**config.mk**
```make
export PLATFORM = asap7
export DESIGN_NAME = ultrasonic_presence_detector
export DESIGN_NICKNAME = d
export VERILOG_FILES = /design/src/rtl/parking_pkg.sv /design/src/rtl/echo_sync.sv /design/src/rtl/ultrasonic_presence_detector.sv
export SDC_FILE = /design/constraint.sdc
export NUM_CORES = 1
export LEC_CHECK = 0
export BUFFER_PORTS_ARGS = -buffer_cell BUFx4_ASAP7_75t_R
export CAP_MARGIN = 40
export CORE_UTILIZATION = 55
export CORNER = BC
export DETAILED_ROUTE_END_ITERATION = 12
export GPL_TIMING_DRIVEN = 1
export PLACE_DENSITY = 0.75
export SYNTH_ARGS = -nofsm -noshare
export SYNTH_HDL_FRONTEND = slang
export SYNTH_HIERARCHICAL = 1
export SYNTH_MINIMUM_KEEP_SIZE = 0
export SYNTH_SLANG_ARGS = --single-unit
```
**constraint.sdc**
```tcl
# times in ps, capacitances in fF
create_clock -name clk -period 420 [get_ports clk]
set_input_delay 84 -clock clk [delete_from_list [all_inputs] [get_ports clk]]
set_output_delay 84 -clock clk [all_outputs]
set_load 0.5 [all_outputs]
```
**src/rtl/parking_pkg.sv**
```systemverilog
// Shared types and default timing for the parking-bay sensor front-end.
package parking_pkg;

  typedef enum logic [1:0] {
    IDLE,
    TRIG,
    WAIT_RISE,
    MEASURE
  } state_e;

  localparam int unsigned TRIG_CYCLES_DEF    = 500;
  localparam int unsigned PERIOD_CYCLES_DEF  = 3000000;
  localparam int unsigned TIMEOUT_CYCLES_DEF = 1500000;
  localparam int unsigned CNT_W_DEF          = 22;
  localparam int unsigned NEAR_CYCLES_DEF    = 29000;
  localparam int unsigned FAR_CYCLES_DEF     = 35000;
  localparam int unsigned CONFIRM_DEF        = 3;

endpackage

```
**src/rtl/echo_sync.sv**
```systemverilog
// 2-FF synchronizer for an asynchronous level input, with rise/fall pulses
// derived from the synchronized level.
module echo_sync (
  input  logic clk,
  input  logic reset,
  input  logic async_i,
  output logic sync_o,
  output logic rise_o,
  output logic fall_o
);

  logic meta_q;
  logic sync_q;
  logic prev_q;

  // Two-stage synchronizer plus one delayed copy for edge detection.
  always_ff @(posedge clk or posedge reset) begin
    if (reset) begin
      meta_q <= 1'b0;
      sync_q <= 1'b0;
      prev_q <= 1'b0;
    end else begin
      meta_q <= async_i;
      sync_q <= meta_q;
      prev_q <= sync_q;
    end
  end

  assign sync_o = sync_q;
  assign rise_o = sync_q & ~prev_q;
  assign fall_o = ~sync_q & prev_q;

endmodule

```
**src/rtl/ultrasonic_presence_detector.sv**
```systemverilog
// Ultrasonic parking-bay presence detector: trigger/echo measurement FSM,
// near/far classification and debounced arrive/depart events.
// Optional macro PRESENCE_HYSTERESIS_EN: readings between NEAR_CYCLES and
// FAR_CYCLES become neutral instead of counting as far.
module ultrasonic_presence_detector
  import parking_pkg::*;
#(
  parameter int unsigned TRIG_CYCLES    = TRIG_CYCLES_DEF,
  parameter int unsigned PERIOD_CYCLES  = PERIOD_CYCLES_DEF,
  parameter int unsigned TIMEOUT_CYCLES = TIMEOUT_CYCLES_DEF,
  parameter int unsigned CNT_W          = CNT_W_DEF,
  parameter int unsigned NEAR_CYCLES    = NEAR_CYCLES_DEF,
  parameter int unsigned FAR_CYCLES     = FAR_CYCLES_DEF,
  parameter int unsigned CONFIRM        = CONFIRM_DEF
) (
  input  logic             clk,
  input  logic             reset,
  input  logic             enable,
  input  logic             echo,
  output logic             trig,
  output logic [CNT_W-1:0] echo_cycles,
  output logic             meas_valid,
  output logic             meas_timeout,
  output logic             occupied,
  output logic             car_arrive,
  output logic             car_depart
);

`ifdef PRESENCE_HYSTERESIS_EN
  localparam bit HYST_EN = 1'b1;
`else
  localparam bit HYST_EN = 1'b0;
`endif

  localparam int unsigned PER_W = $clog2(PERIOD_CYCLES + 1);
  localparam logic [PER_W-1:0] PERIOD_M1  = PER_W'(PERIOD_CYCLES - 1);
  localparam logic [CNT_W-1:0] TRIG_M1    = CNT_W'(TRIG_CYCLES - 1);
  localparam logic [CNT_W-1:0] TIMEOUT_M1 = CNT_W'(TIMEOUT_CYCLES - 1);
  localparam logic [CNT_W-1:0] TIMEOUT_C  = CNT_W'(TIMEOUT_CYCLES);
  localparam logic [CNT_W-1:0] NEAR_C     = CNT_W'(NEAR_CYCLES);
  // Without hysteresis the far threshold collapses onto the near one, so
  // "far" is exactly "valid and not near".
  localparam logic [CNT_W-1:0] FAR_C      = CNT_W'(HYST_EN ? FAR_CYCLES : NEAR_CYCLES);
  localparam logic [3:0]       CONFIRM_C  = 4'(CONFIRM);

  state_e           state_q;
  logic [PER_W-1:0] period_q;
  logic [CNT_W-1:0] cnt_q;
  logic             echo_lvl;
  logic             echo_rise;
  logic             echo_fall;

  logic [3:0]       near_cnt_q, near_cnt_d;
  logic [3:0]       far_cnt_q, far_cnt_d;
  logic             is_near;
  logic             is_far;

  echo_sync u_echo_sync (
    .clk    (clk),
    .reset  (reset),
    .async_i(echo),
    .sync_o (echo_lvl),
    .rise_o (echo_rise),
    .fall_o (echo_fall)
  );

  // Measurement sequencer: period pacing, trigger pulse, echo timing.
  always_ff @(posedge clk or posedge reset) begin
    if (reset) begin
      state_q      <= IDLE;
      period_q     <= PERIOD_M1;
      cnt_q        <= '0;
      trig         <= 1'b0;
      echo_cycles  <= '0;
      meas_valid   <= 1'b0;
      meas_timeout <= 1'b0;
    end else begin
      meas_valid   <= 1'b0;
      meas_timeout <= 1'b0;
      // Period counter runs through every state so rises stay PERIOD apart.
      if (period_q != PERIOD_M1) period_q <= period_q + 1'b1;
      case (state_q)
        IDLE: begin
          if (enable && (period_q == PERIOD_M1)) begin
            state_q  <= TRIG;
            period_q <= '0;
            cnt_q    <= '0;
            trig     <= 1'b1;
          end
        end
        TRIG: begin
          if (cnt_q == TRIG_M1) begin
            state_q <= WAIT_RISE;
            trig    <= 1'b0;
            cnt_q   <= '0;
          end else begin
            cnt_q <= cnt_q + 1'b1;
          end
        end
        WAIT_RISE: begin
          if (echo_rise) begin
            state_q <= MEASURE;
            cnt_q   <= CNT_W'(1);
          end else if (cnt_q == TIMEOUT_M1) begin
            state_q      <= IDLE;
            meas_timeout <= 1'b1;
          end else begin
            cnt_q <= cnt_q + 1'b1;
          end
        end
        MEASURE: begin
          if (echo_fall) begin
            state_q     <= IDLE;
            echo_cycles <= cnt_q;
            meas_valid  <= 1'b1;
          end else if (cnt_q == TIMEOUT_C) begin
            state_q      <= IDLE;
            meas_timeout <= 1'b1;
          end else if (echo_lvl) begin
            cnt_q <= cnt_q + 1'b1;
          end
        end
        default: state_q <= IDLE;
      endcase
    end
  end

  assign is_near = meas_valid && (echo_cycles < NEAR_C);
  assign is_far  = meas_timeout || (meas_valid && (echo_cycles >= FAR_C));

  // Saturating confirm streaks; an opposite reading clears the other streak.
  always_comb begin
    near_cnt_d = near_cnt_q;
    far_cnt_d  = far_cnt_q;
    if (is_near) begin
      near_cnt_d = (near_cnt_q == CONFIRM_C) ? near_cnt_q : near_cnt_q + 4'd1;
      far_cnt_d  = '0;
    end else if (is_far) begin
      far_cnt_d  = (far_cnt_q == CONFIRM_C) ? far_cnt_q : far_cnt_q + 4'd1;
      near_cnt_d = '0;
    end
  end

  // Debounced occupancy level and one-cycle transition events.
  always_ff @(posedge clk or posedge reset) begin
    if (reset) begin
      near_cnt_q <= '0;
      far_cnt_q  <= '0;
      occupied   <= 1'b0;
      car_arrive <= 1'b0;
      car_depart <= 1'b0;
    end else begin
      near_cnt_q <= near_cnt_d;
      far_cnt_q  <= far_cnt_d;
      car_arrive <= 1'b0;
      car_depart <= 1'b0;
      if (is_near && !occupied && (near_cnt_d == CONFIRM_C)) begin
        occupied   <= 1'b1;
        car_arrive <= 1'b1;
      end else if (is_far && occupied && (far_cnt_d == CONFIRM_C)) begin
        occupied   <= 1'b0;
        car_depart <= 1'b1;
      end
    end
  end

endmodule
```
==> key figures, run 1 <==
Finish
  • P&R area growth vs syn: 13.8%
  • Layout Nets: 585
  • Reg area: 32.2 µm²
  • Inserted Diodes: 0
  • Fill count: 655
  • Fin cells: 668
  • Area of the multi-input gates: 31.7 µm²
  • Commonest cells after routing, fill and taps aside: 85 x DFFASRHQNx1, 85 x TIEHIx1, 66 x INVx1
  • Share of layout cells above drive strength 1: 24.6%

Worst setup path
  • Worst flop-to-flop path startpoint: u_echo_sync/sync_o
  • Top delay family on crit path: simple AND/OR/NAND/NOR gates
  • R2r endpoint: cnt_q[5]
  • CP Class: flip-flop to flip-flop
  • CP max stage cell: AOI211x1
  • FF-to-FF path depth: 8
  • Arrival @ worst endpoint: 363 ps
  • CP Buf/Inv Count: 2
  • Slowest stage delay, CP: 69 ps
  • Crit. End Element: flip-flop
  • CP cell instances: INVx4 > NOR2x1 > INVx1 > NAND2x1 > AO31x2 > AOI211x1 > NAND2x1 > OAI22x1
  • Worst-path fanout max: 18
  • Crit path launch type: flip-flop
  • R2R setup slack: 99 ps
  • Top cell by count, worst path: NAND2x1
  • Worst path required time: 462 ps

Floorplan
  • Die ar.: 174 µm²
  • Num ports: 32
  • Starting Density: 55.8%
  • Core footprint: 123 µm²
  • Die X: 13.2 µm
  • Rows: 41
  • Die Ht: 13.2 µm

Clock network
  • CTS Buf Count: 9
  • Post-CTS Setup Bufs: 0
  • Skew-Pair Late Insertion Delay: 49 ps
  • Worst-path clk slew: 21 ps
  • Hold Buf Count CTS: 0
  • CTS tree: built
  • CTS max path bufs: 2
  • Clock sinks: 85
  • Post-CTS sizing: 0
  • # H-tree levels: 3
  • CTS root buf: BUFx4

Placement
  • PortBufs: 31
  • Cell total after placement: 652
  • Final weighted congestion in routability-driven placement: 0.547
  • DP HPWL: 953 µm

Timing
  • TNS Setup: 0 ps
  • Minimum hold slack: 31.7 ps
  • Slew HR: 51.3%
  • Final setup fails: 0
  • Min Tclk post-route: 321 ps
  • Final hold vios: 0
  • Final period util: 76.4%
  • FMAX: 3120 MHz
  • Clk_skew: 3.76 ps
  • Final Max Tran Viols: 0
  • RSZ-0062 raised after global routing: false
  • Worst slew pin tran: 156 ps

Detailed routing
  • Routed wl M3: 664 µm
  • M2 WL: 486 µm
  • Per-cell routed wire length: 1.91 µm
  • Total wire length: 1280 µm
  • Routed via count: 4,814
  • DRC violation total after the first TritonRoute iteration: 89
  • Vias per cell: 7.21
  • DR DRC count: 0
  • Max layer used: M5
  • TritonRoute pass-1 iters: 4
  • WL M4: 102 µm
  • Routed Antenna Nets: 0

Yosys
  • Avg Inst Size Synth: 0.145 µm²
  • Post-synth top area cell: DFFASRHQNx1
  • Seq/Total Area, Yosys: 46.9%
  • Synth Warn #: 33
  • Syn Std Cell Area: 68.7 µm²
  • Synth Register Bits: 85
  • Post-synth top area share: 46.9%
  • Synth unique cells: 41
  • Synth area leaders: DFFASRHQNx1 47%, OA21x2 5.2%, AO21x1 4.7%
  • Post-synth ARST share: 100%
  • Cells after Synth: 475
  • Dominant synthesized flop cell: DFFASRHQNx1

Global route
  • GRT overflow: 0
  • Vias in the first global route: 4,384
  • Largest net degree at the start of global routing: 33
  • First-pass GRT wire length: 2100 µm
  • Total GRT Usage: 9.19%

Power
  • P_leak: 41.3 nW
  • Worst IR drop on VDD: 3.02 mV
  • Pwr dens: 4860 mW/mm²

Min path
  • HP Start: u_echo_sync/meta_q
  • Cells on Worst Hold Path: 1
  • Hold WC Path Type: flip-flop to flip-flop
  • Hold Path Sink: u_echo_sync/sync_o

Status
  • Outcome: finished, final reports clean

Run
  • Max cap viols: 0
how the worst max path moves through the flow:
stage / startpoint / endpoint / slack (ps) / depth (start not counted)
final: u_echo_sync/sync_o / cnt_q[5] / 99 / 8
after global routing: u_echo_sync/sync_o / cnt_q[5] / 85 / 8
after CTS: u_echo_sync/sync_o / cnt_q[5] / 99 / 8
after detailed placement: u_echo_sync/sync_o / cnt_q[5] / 104 / 8
after global placement: u_echo_sync/sync_o / cnt_q[0] / 112 / 8
after floorplan: reset / period_q[0] / 105 / 1
logic make-up (layout without fill, tap and decap cells):
group                  Yosys count  count (layout)  synth area share (%)
flip-flops                      85              85                  46.9
buffers and inverters           89             117                  6.86
other                            2              85                 0.127
AO/OA/AOI/OAI                  120             120                  19.7
XOR/XNOR                        11              11                  2.57
AND/OR/NAND/NOR                168             168                  23.8
state kept, by name, indices dropped and copies added (netlist names):
register / cells
cnt_q: 22
echo_cycles: 22
period_q: 22
far_cnt_q: 4
near_cnt_q: 4
state_q: 2
car_arrive: 1
car_depart: 1
meas_timeout: 1
meas_valid: 1
occupied: 1
trig: 1
u_echo_sync/meta_q: 1
u_echo_sync/prev_q: 1
u_echo_sync/sync_o: 1
metal layers:
| layer | vias to the layer above | global-route usage (%) |
|---|---|---|
| M7 | - | 0 |
| M6 | 0 | 0 |
| M5 | 0 | 2.57 |
| M4 | 37 | 1.61 |
| M3 | 276 | 18.7 |
| M2 | 2730 | 22.2 |
| M1 | 1771 | - |
Yosys cell counts, types with 4 or more instances:
cell and number:
OR4x1 15, OR5x1 9, OA21x2 35, OAI22x1 5, AO32x1 8, OR3x1 17, INVx1 67, AOI21x1 4
NOR2x1 23, AO21x1 37, OAI21x1 11, DFFASRHQNx1 85, AND4x1 12, AND5x1 4, NAND2x1 33, OR2x2 8
XOR2x2 6, BUFx2 14, BUFx3 6, AND2x2 13, NOR3x1 4, XNOR2x2 5, AND3x1 18, OA211x2 8
stage by stage:
stage	setup WS, ps	util [%]	total power [mW]	area (µm²)
floorplan	105	-	0.205	72.3
global route	85.2	63.5	0.393	78.2
global placement	112	62.0	0.207	76.3
CTS	99.0	63.5	0.383	78.2
finish	99.0	63.5	0.380	78.2
detailed placement	104	62.3	0.208	76.7
layout make-up:
class                   instances  share of cell area (%)
clock buffers                   9                    1.17
clock inverters                 7                   0.765
inverters                      68                    3.88
multi-input cells             299                    40.5
flip-flops and latches         85                    41.2
well taps                      82                    3.06
tie cells                      85                    4.76
repair buffers                 33                    4.64
power breakdown:
| part | internal (mW) | total, mW | leakage (nW) | switching [mW] |
|---|---|---|---|---|
| combinational | 0.00367 | 0.0197 | 31.3 | 0.0160 |
| sequential | 0.182 | 0.183 | 8.95 | 0.000420 |
| clock | 0.0621 | 0.178 | 1.13 | 0.116 |
Power figures use the tool's default switching activity.
==> inputs of run 2 (changes only) <==
- PLACE_DENSITY: 0.75 -> 0.78
- clock period: 420 -> 285 ps (I/O delays scaled with it)
==> key figures, run 2 (same netlist as run 1, synthesis figures left out) <==
Status
  • Outcome: finished, final reports clean

Clock network
  • CTS Buf Count: 9 (unchanged)
  • Post-CTS sizing: 0 (unchanged)
  • Post-CTS Setup Bufs: 0 (unchanged)
  • CTS root buf: BUFx4
  • # H-tree levels: 3 (unchanged)
  • Skew-Pair Late Insertion Delay: 49 ps (about the same)
  • Hold Buf Count CTS: 0 (unchanged)
  • CTS max path bufs: 2 (unchanged)
  • CTS tree: built
  • Worst-path clk slew: 21 ps (about the same)
  • Clock sinks: 85 (unchanged)

Detailed routing
  • Per-cell routed wire length: 1.90 µm (-0.74%)
  • WL M4: 127 µm (+25%)
  • Routed via count: 4,907 (+1.9%)
  • DR DRC count: 0 (unchanged)
  • M2 WL: 490 µm (+0.82%)
  • Routed wl M3: 652 µm (-1.8%)
  • Vias per cell: 7.18 (-0.31%)
  • DRC violation total after the first TritonRoute iteration: 143 (+61%)
  • Total wire length: 1300 µm (+1.5%)
  • Max layer used: M5
  • TritonRoute pass-1 iters: 5 (+1)
  • Routed Antenna Nets: 0 (unchanged)

Worst setup path
  • Crit path launch type: flip-flop
  • CP cell instances: OR5x1 > OR5x2 > OR3x2 > OR4x1 > XOR2x2 > AND2x4
  • CP max stage cell: DFFASRHQNx1
  • Worst path required time: 321 ps (-142 ps)
  • Arrival @ worst endpoint: 303 ps (-60 ps)
  • Top delay family on crit path: simple AND/OR/NAND/NOR gates
  • CP Class: flip-flop to flip-flop
  • Crit. End Element: flip-flop
  • Slowest stage delay, CP: 54 ps (-14 ps)
  • Worst-path fanout max: 5 (-13)
  • CP Buf/Inv Count: 0 (-2)

Finish
  • Share of layout cells above drive strength 1: 26.5% (+1.9 points)
  • P&R area growth vs syn: 15.7%
  • Inserted Diodes: 0 (unchanged)
  • Commonest cells after routing, fill and taps aside: 85 x DFFASRHQNx1, 85 x TIEHIx1, 66 x INVx1
  • Area of the multi-input gates: 31.7 µm² (unchanged)
  • Fin cells: 683 (+2.2%)
  • Fill count: 651 (-0.61%)
  • Layout Nets: 600 (+2.6%)
  • Reg area: 32.2 µm² (unchanged)
  • Top Registers: cnt_q: 22 flops, echo_cycles: 22 flops, period_q: 22 flops

Timing
  • RSZ-0062 raised after global routing: false
  • TNS Setup: 0 ps (unchanged)
  • FMAX: 3740 MHz (+20%)
  • Final hold vios: 0 (unchanged)
  • Clk_skew: 3.47 ps (-0.293 ps)
  • Final period util: 93.8% (+17 points)
  • Min Tclk post-route: 267 ps (-53.7 ps)
  • Final Max Tran Viols: 0 (unchanged)
  • Worst slew pin tran: 163 ps (+7.48 ps)
  • Final setup fails: 0 (unchanged)
  • Slew HR: 48.9% (-2.3 points)
  • Minimum hold slack: 9.62 ps (-22.1 ps)

Power
  • Combinational Power Share: 5.0% (-0.2 points)
  • Switching power: 0.192 mW (+46%)
  • Sequential share of power: 46.5% (-1.6 points)
  • Int Pwr: 0.387 mW (+56%)
  • Total power: 0.579 mW (+52%)
  • Switching Fraction: 33.2% (-1.5 points)
  • Clock share of power: 48.5% (+1.7 points)
  • Pwr dens: 7280 mW/mm² (+50%)
  • P_leak: 43.3 nW (+4.7%)
  • Worst IR drop on VDD: 5.15 mV (+70%)

Floorplan
  • Starting Density: 55.8% (unchanged)
  • Die ar.: 174 µm² (unchanged)
  • Num ports: 32 (unchanged)
  • Rows: 41 (unchanged)
  • Core footprint: 123 µm² (unchanged)
  • Die Ht: 13.2 µm (unchanged)
  • Die X: 13.2 µm (unchanged)

Global route
  • First-pass GRT wire length: 2130 µm (+1.4%)
  • Vias in the first global route: 4,406 (+0.50%)
  • GRT overflow: 0 (unchanged)
  • Largest net degree at the start of global routing: 41 (+24%)
  • Total GRT Usage: 9.39% (+0.20 points)

Placement
  • PortBufs: 31 (unchanged)
  • Final weighted congestion in routability-driven placement: 0.570 (+4.2%)
  • DP HPWL: 987 µm (+3.5%)
  • Cell total after placement: 667 (+2.3%)

Min path
  • Hold WC Path Type: input pin to flip-flop

Run
  • Max cap viols: 0 (unchanged)
-- run 2: path summary, 6_finish.rpt --
path / end / start / slack, ps / depth (start not counted)
max: period_q[18] / period_q[1] / 18 / 6
min: u_echo_sync/meta_q / echo / 10 / 1
max reg2reg: period_q[18] / period_q[1] / 18 / 6
min reg2reg: u_echo_sync/sync_o / u_echo_sync/meta_q / 33 / 1
max in group asynchronous: echo_cycles[18] / reset / 161 / 3
min in group asynchronous: u_echo_sync/meta_q / reset / 11 / 2
-- run 2: area by class of cell --
class / count / area share (%)
multi-input combinational: 299 / 39.8
clock inverter: 6 / 0.679
timing repair buffer: 48 / 6.00
tap: 82 / 3.01
tie: 85 / 4.68
sequential: 85 / 40.5
inverter: 68 / 3.82
clock buffer: 10 / 1.45
-- run 2: power by group through the flow --
stage | logic (mW) | clock network, mW | registers, mW
6_report | 0.0287 | 0.281 | 0.269
2_1_floorplan | 0.0226 | 0 | 0.278
3_5_place_dp | 0.0282 | 0 | 0.278
5_1_grt | 0.0310 | 0.299 | 0.269
3_3_place_gp | 0.0278 | 0 | 0.278
4_1_cts | 0.0282 | 0.285 | 0.269
-- run 2: routing by layer --
| layer | up-vias | global-route usage (%) |
|---|---|---|
| M1 | 1801 | - |
| M3 | 340 | 18.9 |
| M7 | - | 0 |
| M6 | 0 | 0 |
| M5 | 0 | 3.06 |
| M2 | 2740 | 22.3 |
| M4 | 26 | 1.91 |
-- run 2: stage by stage --
step	util [%]	worst slack [ps]	cell area [µm²]
after floorplan	-	21.1	72.3
after global placement	63.2	28.1	77.8
after detailed placement	63.2	24.5	77.8
after CTS	64.6	19.2	79.5
after global routing	64.6	12.6	79.5
final	64.6	17.7	79.5
==> inputs of run 3 (changes only) <==
- SYNTH_HIERARCHICAL: 1 -> default
- SYNTH_MINIMUM_KEEP_SIZE: 0 -> default
==> key figures, run 3 <==
Worst setup path
  • Arrival @ worst endpoint: 303 ps (about the same)
  • Worst-path fanout max: 16 (+11)
  • Crit path launch type: flip-flop
  • CP Capture Point: cnt_q[19]
  • Critical path startpoint: period_q[18]
  • Crit. End Element: flip-flop
  • R2r endpoint: cnt_q[19]
  • R2R setup slack: 18 ps (about the same)
  • Worst path required time: 321 ps (about the same)
  • CP Class: flip-flop to flip-flop
  • FF-to-FF path depth: 7 (+1)
  • Worst flop-to-flop path startpoint: period_q[18]

Timing
  • Slew HR: 61.3% (+12 points)
  • Final hold vios: 0 (unchanged)
  • TNS Setup: 0 ps (unchanged)
  • Min Tclk post-route: 267 ps (-0.629 ps)
  • FMAX: 3750 MHz (+0.24%)
  • Final setup fails: 0 (unchanged)
  • Worst slew pin tran: 124 ps (-39.4 ps)
  • Clk_skew: 3.56 ps (+0.0921 ps)
  • Final period util: 93.6% (-0.22 points)
  • Final Max Tran Viols: 0 (unchanged)
  • Final setup margin: 18.4 ps (+0.629 ps)
  • Minimum hold slack: 11.1 ps (+1.52 ps)
  • RSZ-0062 raised after global routing: false

Yosys
  • Seq/Total Area, Yosys: 47.3% (+0.34 points)
  • Largest family of logic cells by synthesized area: simple AND/OR/NAND/NOR gates
  • Avg Inst Size Synth: 0.144 µm² (-0.30%)
  • Synth Register Bits: 85 (unchanged)
  • Cells after Synth: 473 (-0.42%)
  • Post-synth ARST share: 100% (unchanged)
  • Synth unique cells: 33 (-20%)
  • Synth area leaders: DFFASRHQNx1 47%, NAND2x1 5.4%, OA21x2 4.6%
  • Dominant synthesized flop cell: DFFASRHQNx1
  • Synth top cells by count: 85 x DFFASRHQNx1, 59 x INVx1, 42 x NAND2x1
  • Post-synth top area share: 47.3% (+0.34 points)
  • Post-synth top area cell: DFFASRHQNx1
  • Adder-cell share of the synthesized area: 0% (unchanged)
  • Count leader, synth: DFFASRHQNx1
  • Simple-gate share of the synthesized area: 25.2% (+1.4 points)
  • Synth Warn #: 1 (-97%)
  • Syn Std Cell Area: 68.2 µm² (-0.72%)
  • Fraction of the mapped netlist area in compound gates: 17.8% (-1.9 points)
  • XOR/XNOR Fraction of Synth Area: 2.59% (+0.019 points)

Global route
  • First-pass GRT wire length: 2020 µm (-4.9%)
  • GRT overflow: 0 (unchanged)
  • Total GRT Usage: 8.75% (-0.64 points)
  • Largest net degree at the start of global routing: 44 (+7.3%)
  • Vias in the first global route: 4,311 (-2.2%)

Clock network
  • Worst-path clk slew: 19 ps (-2 ps)
  • # H-tree levels: 3 (unchanged)
  • Skew-Pair Late Insertion Delay: 49 ps (about the same)
  • Post-CTS Setup Bufs: 0 (unchanged)
  • Post-CTS sizing: 0 (unchanged)
  • CTS Buf Count: 9 (unchanged)
  • Hold Buf Count CTS: 0 (unchanged)
  • Clock sinks: 85 (unchanged)
  • CTS tree: built
  • CTS max path bufs: 2 (unchanged)
  • CTS root buf: BUFx4

Placement
  • Pre-CTS setup slack: 24.1 ps (-0.467 ps)
  • Final weighted congestion in routability-driven placement: 0.542 (-4.8%)
  • DP HPWL: 903 µm (-8.6%)
  • PortBufs: 31 (unchanged)

Power
  • Pwr dens: 7200 mW/mm² (-1.2%)
  • Int Pwr: 0.387 mW (about the same)
  • Combinational Power Share: 4.5% (-0.5 points)
  • Sequential share of power: 45.0% (-1.5 points)
  • P_leak: 42.1 nW (-2.7%)
  • Switching Fraction: 31.9% (-1.3 points)
  • Clock share of power: 50.5% (+2.0 points)
  • Worst IR drop on VDD: 4.85 mV (-5.8%)
  • Switching power: 0.181 mW (-5.8%)

Detailed routing
  • Routed Antenna Nets: 0 (unchanged)
  • Total wire length: 1210 µm (-7.0%)
  • TritonRoute pass-1 iters: 3 (-2)
  • DR DRC count: 0 (unchanged)
  • DRC violation total after the first TritonRoute iteration: 58 (-59%)
  • Per-cell routed wire length: 1.79 µm (-5.9%)
  • Routed via count: 4,616 (-5.9%)
  • Vias per cell: 6.84 (-4.8%)

Floorplan
  • Die X: 13.1 µm (-0.31%)
  • Core footprint: 120 µm² (-2.9%)
  • Rows: 40 (-2.4%)
  • Die ar.: 173 µm² (-0.62%)
  • Die Ht: 13.1 µm (-0.31%)
  • Starting Density: 57.0% (+1.3 points)
  • Num ports: 32 (unchanged)

Run
  • Max cap viols: 0 (unchanged)

Finish
  • Top Registers: cnt_q: 22 flops, echo_cycles: 22 flops, period_q: 22 flops
  • Share of layout cells above drive strength 1: 26.7% (+0.27 points)
  • Inserted Diodes: 0 (unchanged)
  • Layout Nets: 594 (-1.0%)
  • P&R area growth vs syn: 15.7% (about the same)
  • Commonest cells after routing, fill and taps aside: 85 x DFFASRHQNx1, 85 x TIEHIx1, 58 x INVx1

Status
  • Outcome: finished, final reports clean

Min path
  • HP Start: echo
  • Hold WC Path Type: input pin to flip-flop
==> run 3: cell types whose count changed after synthesis, moves of 5 or more <==
cell     previous run  this run
AO21x1             37        19
BUFx2              14        24
OA211x2             8        13
INVx1              67        59
OR2x2               8        14
AND3x1             18        27
AOI21x1             4        11
BUFx3               6         1
OAI21x1            11        17
NAND2x1            33        42
NOR2x1             23        14
OR3x1              17        25
==> run 3: cell families (layout without fill, tap and decap cells) <==
family | after synthesis | in the layout
flops | 85 | 85
compound gates | 106 | 106
buf+inv | 87 | 125
other cells | 1 | 85
simple gates | 183 | 183
xor+xnor | 11 | 11
==> run 3: metal layers <==
layer	GRT usage [%]	wire length, µm	vias up
M1	-	-	1768
M5	2.68	28	0
M4	1.76	99	26
M2	20.3	438	2546
M6	0	0	0
M7	0	0	-
M3	18.0	638	276
==> run 3: critical path: stages (launching register included) <==
cell	delay (ps)
DFFASRHQNx1	55
OR4x1	33
OR5x1	42
OA31x2	20
OA211x2	37
BUFx6f	26
OR3x1	27
AOI21x1	10
==> run 3: layout make-up <==
| class | instances | area (µm²) |
|---|---|---|
| clock inverters | 4 | 0.350 |
| clock buffers | 12 | 1.40 |
| multi-input cells | 300 | 31.1 |
| flip-flops and latches | 85 | 32.2 |
| repair buffers | 50 | 5.18 |
| fillers | 635 | 40.7 |
| inverters | 59 | 2.60 |
| well taps | 80 | 2.33 |
| tie cells | 85 | 3.72 |
==> run 3: metrics by stage <==
| step | util (%) | instances | cell area [µm²] | power (mW) |
|---|---|---|---|---|
| 3_5_place_dp | 64.5 | 659 | 77.1 | 0.289 |
| 5_1_grt | 66.0 | 675 | 78.9 | 0.587 |
| 6_report | 66.0 | 675 | 78.9 | 0.568 |
| 2_1_floorplan | - | 557 | 71.9 | 0.284 |
| 3_3_place_gp | 64.5 | 659 | 77.1 | 0.289 |
| 4_1_cts | 66.0 | 675 | 78.9 | 0.571 |
==> run 3: worst min-delay path by stage <==
| stage | end | slack, ps | cells after the start |
|---|---|---|---|
| 6_report | u_echo_sync.meta_q | 11 | 1 |
| 3_3_place_gp | u_echo_sync.sync_o | 32 | 1 |
| 4_1_cts | u_echo_sync.meta_q | 10 | 1 |
| 5_1_grt | u_echo_sync.meta_q | 8 | 1 |
| 2_1_floorplan | u_echo_sync.sync_o | 31 | 1 |
| 3_5_place_dp | u_echo_sync.sync_o | 31 | 1 |
==> run 3: power groups by stage <==
stage	Combinational (mW)	Sequential [mW]	Clock, mW
2_1_floorplan	0.0203	0.264	0
3_3_place_gp	0.0248	0.264	0
3_5_place_dp	0.0250	0.264	0
4_1_cts	0.0250	0.256	0.291
5_1_grt	0.0275	0.255	0.304
6_report	0.0254	0.256	0.287
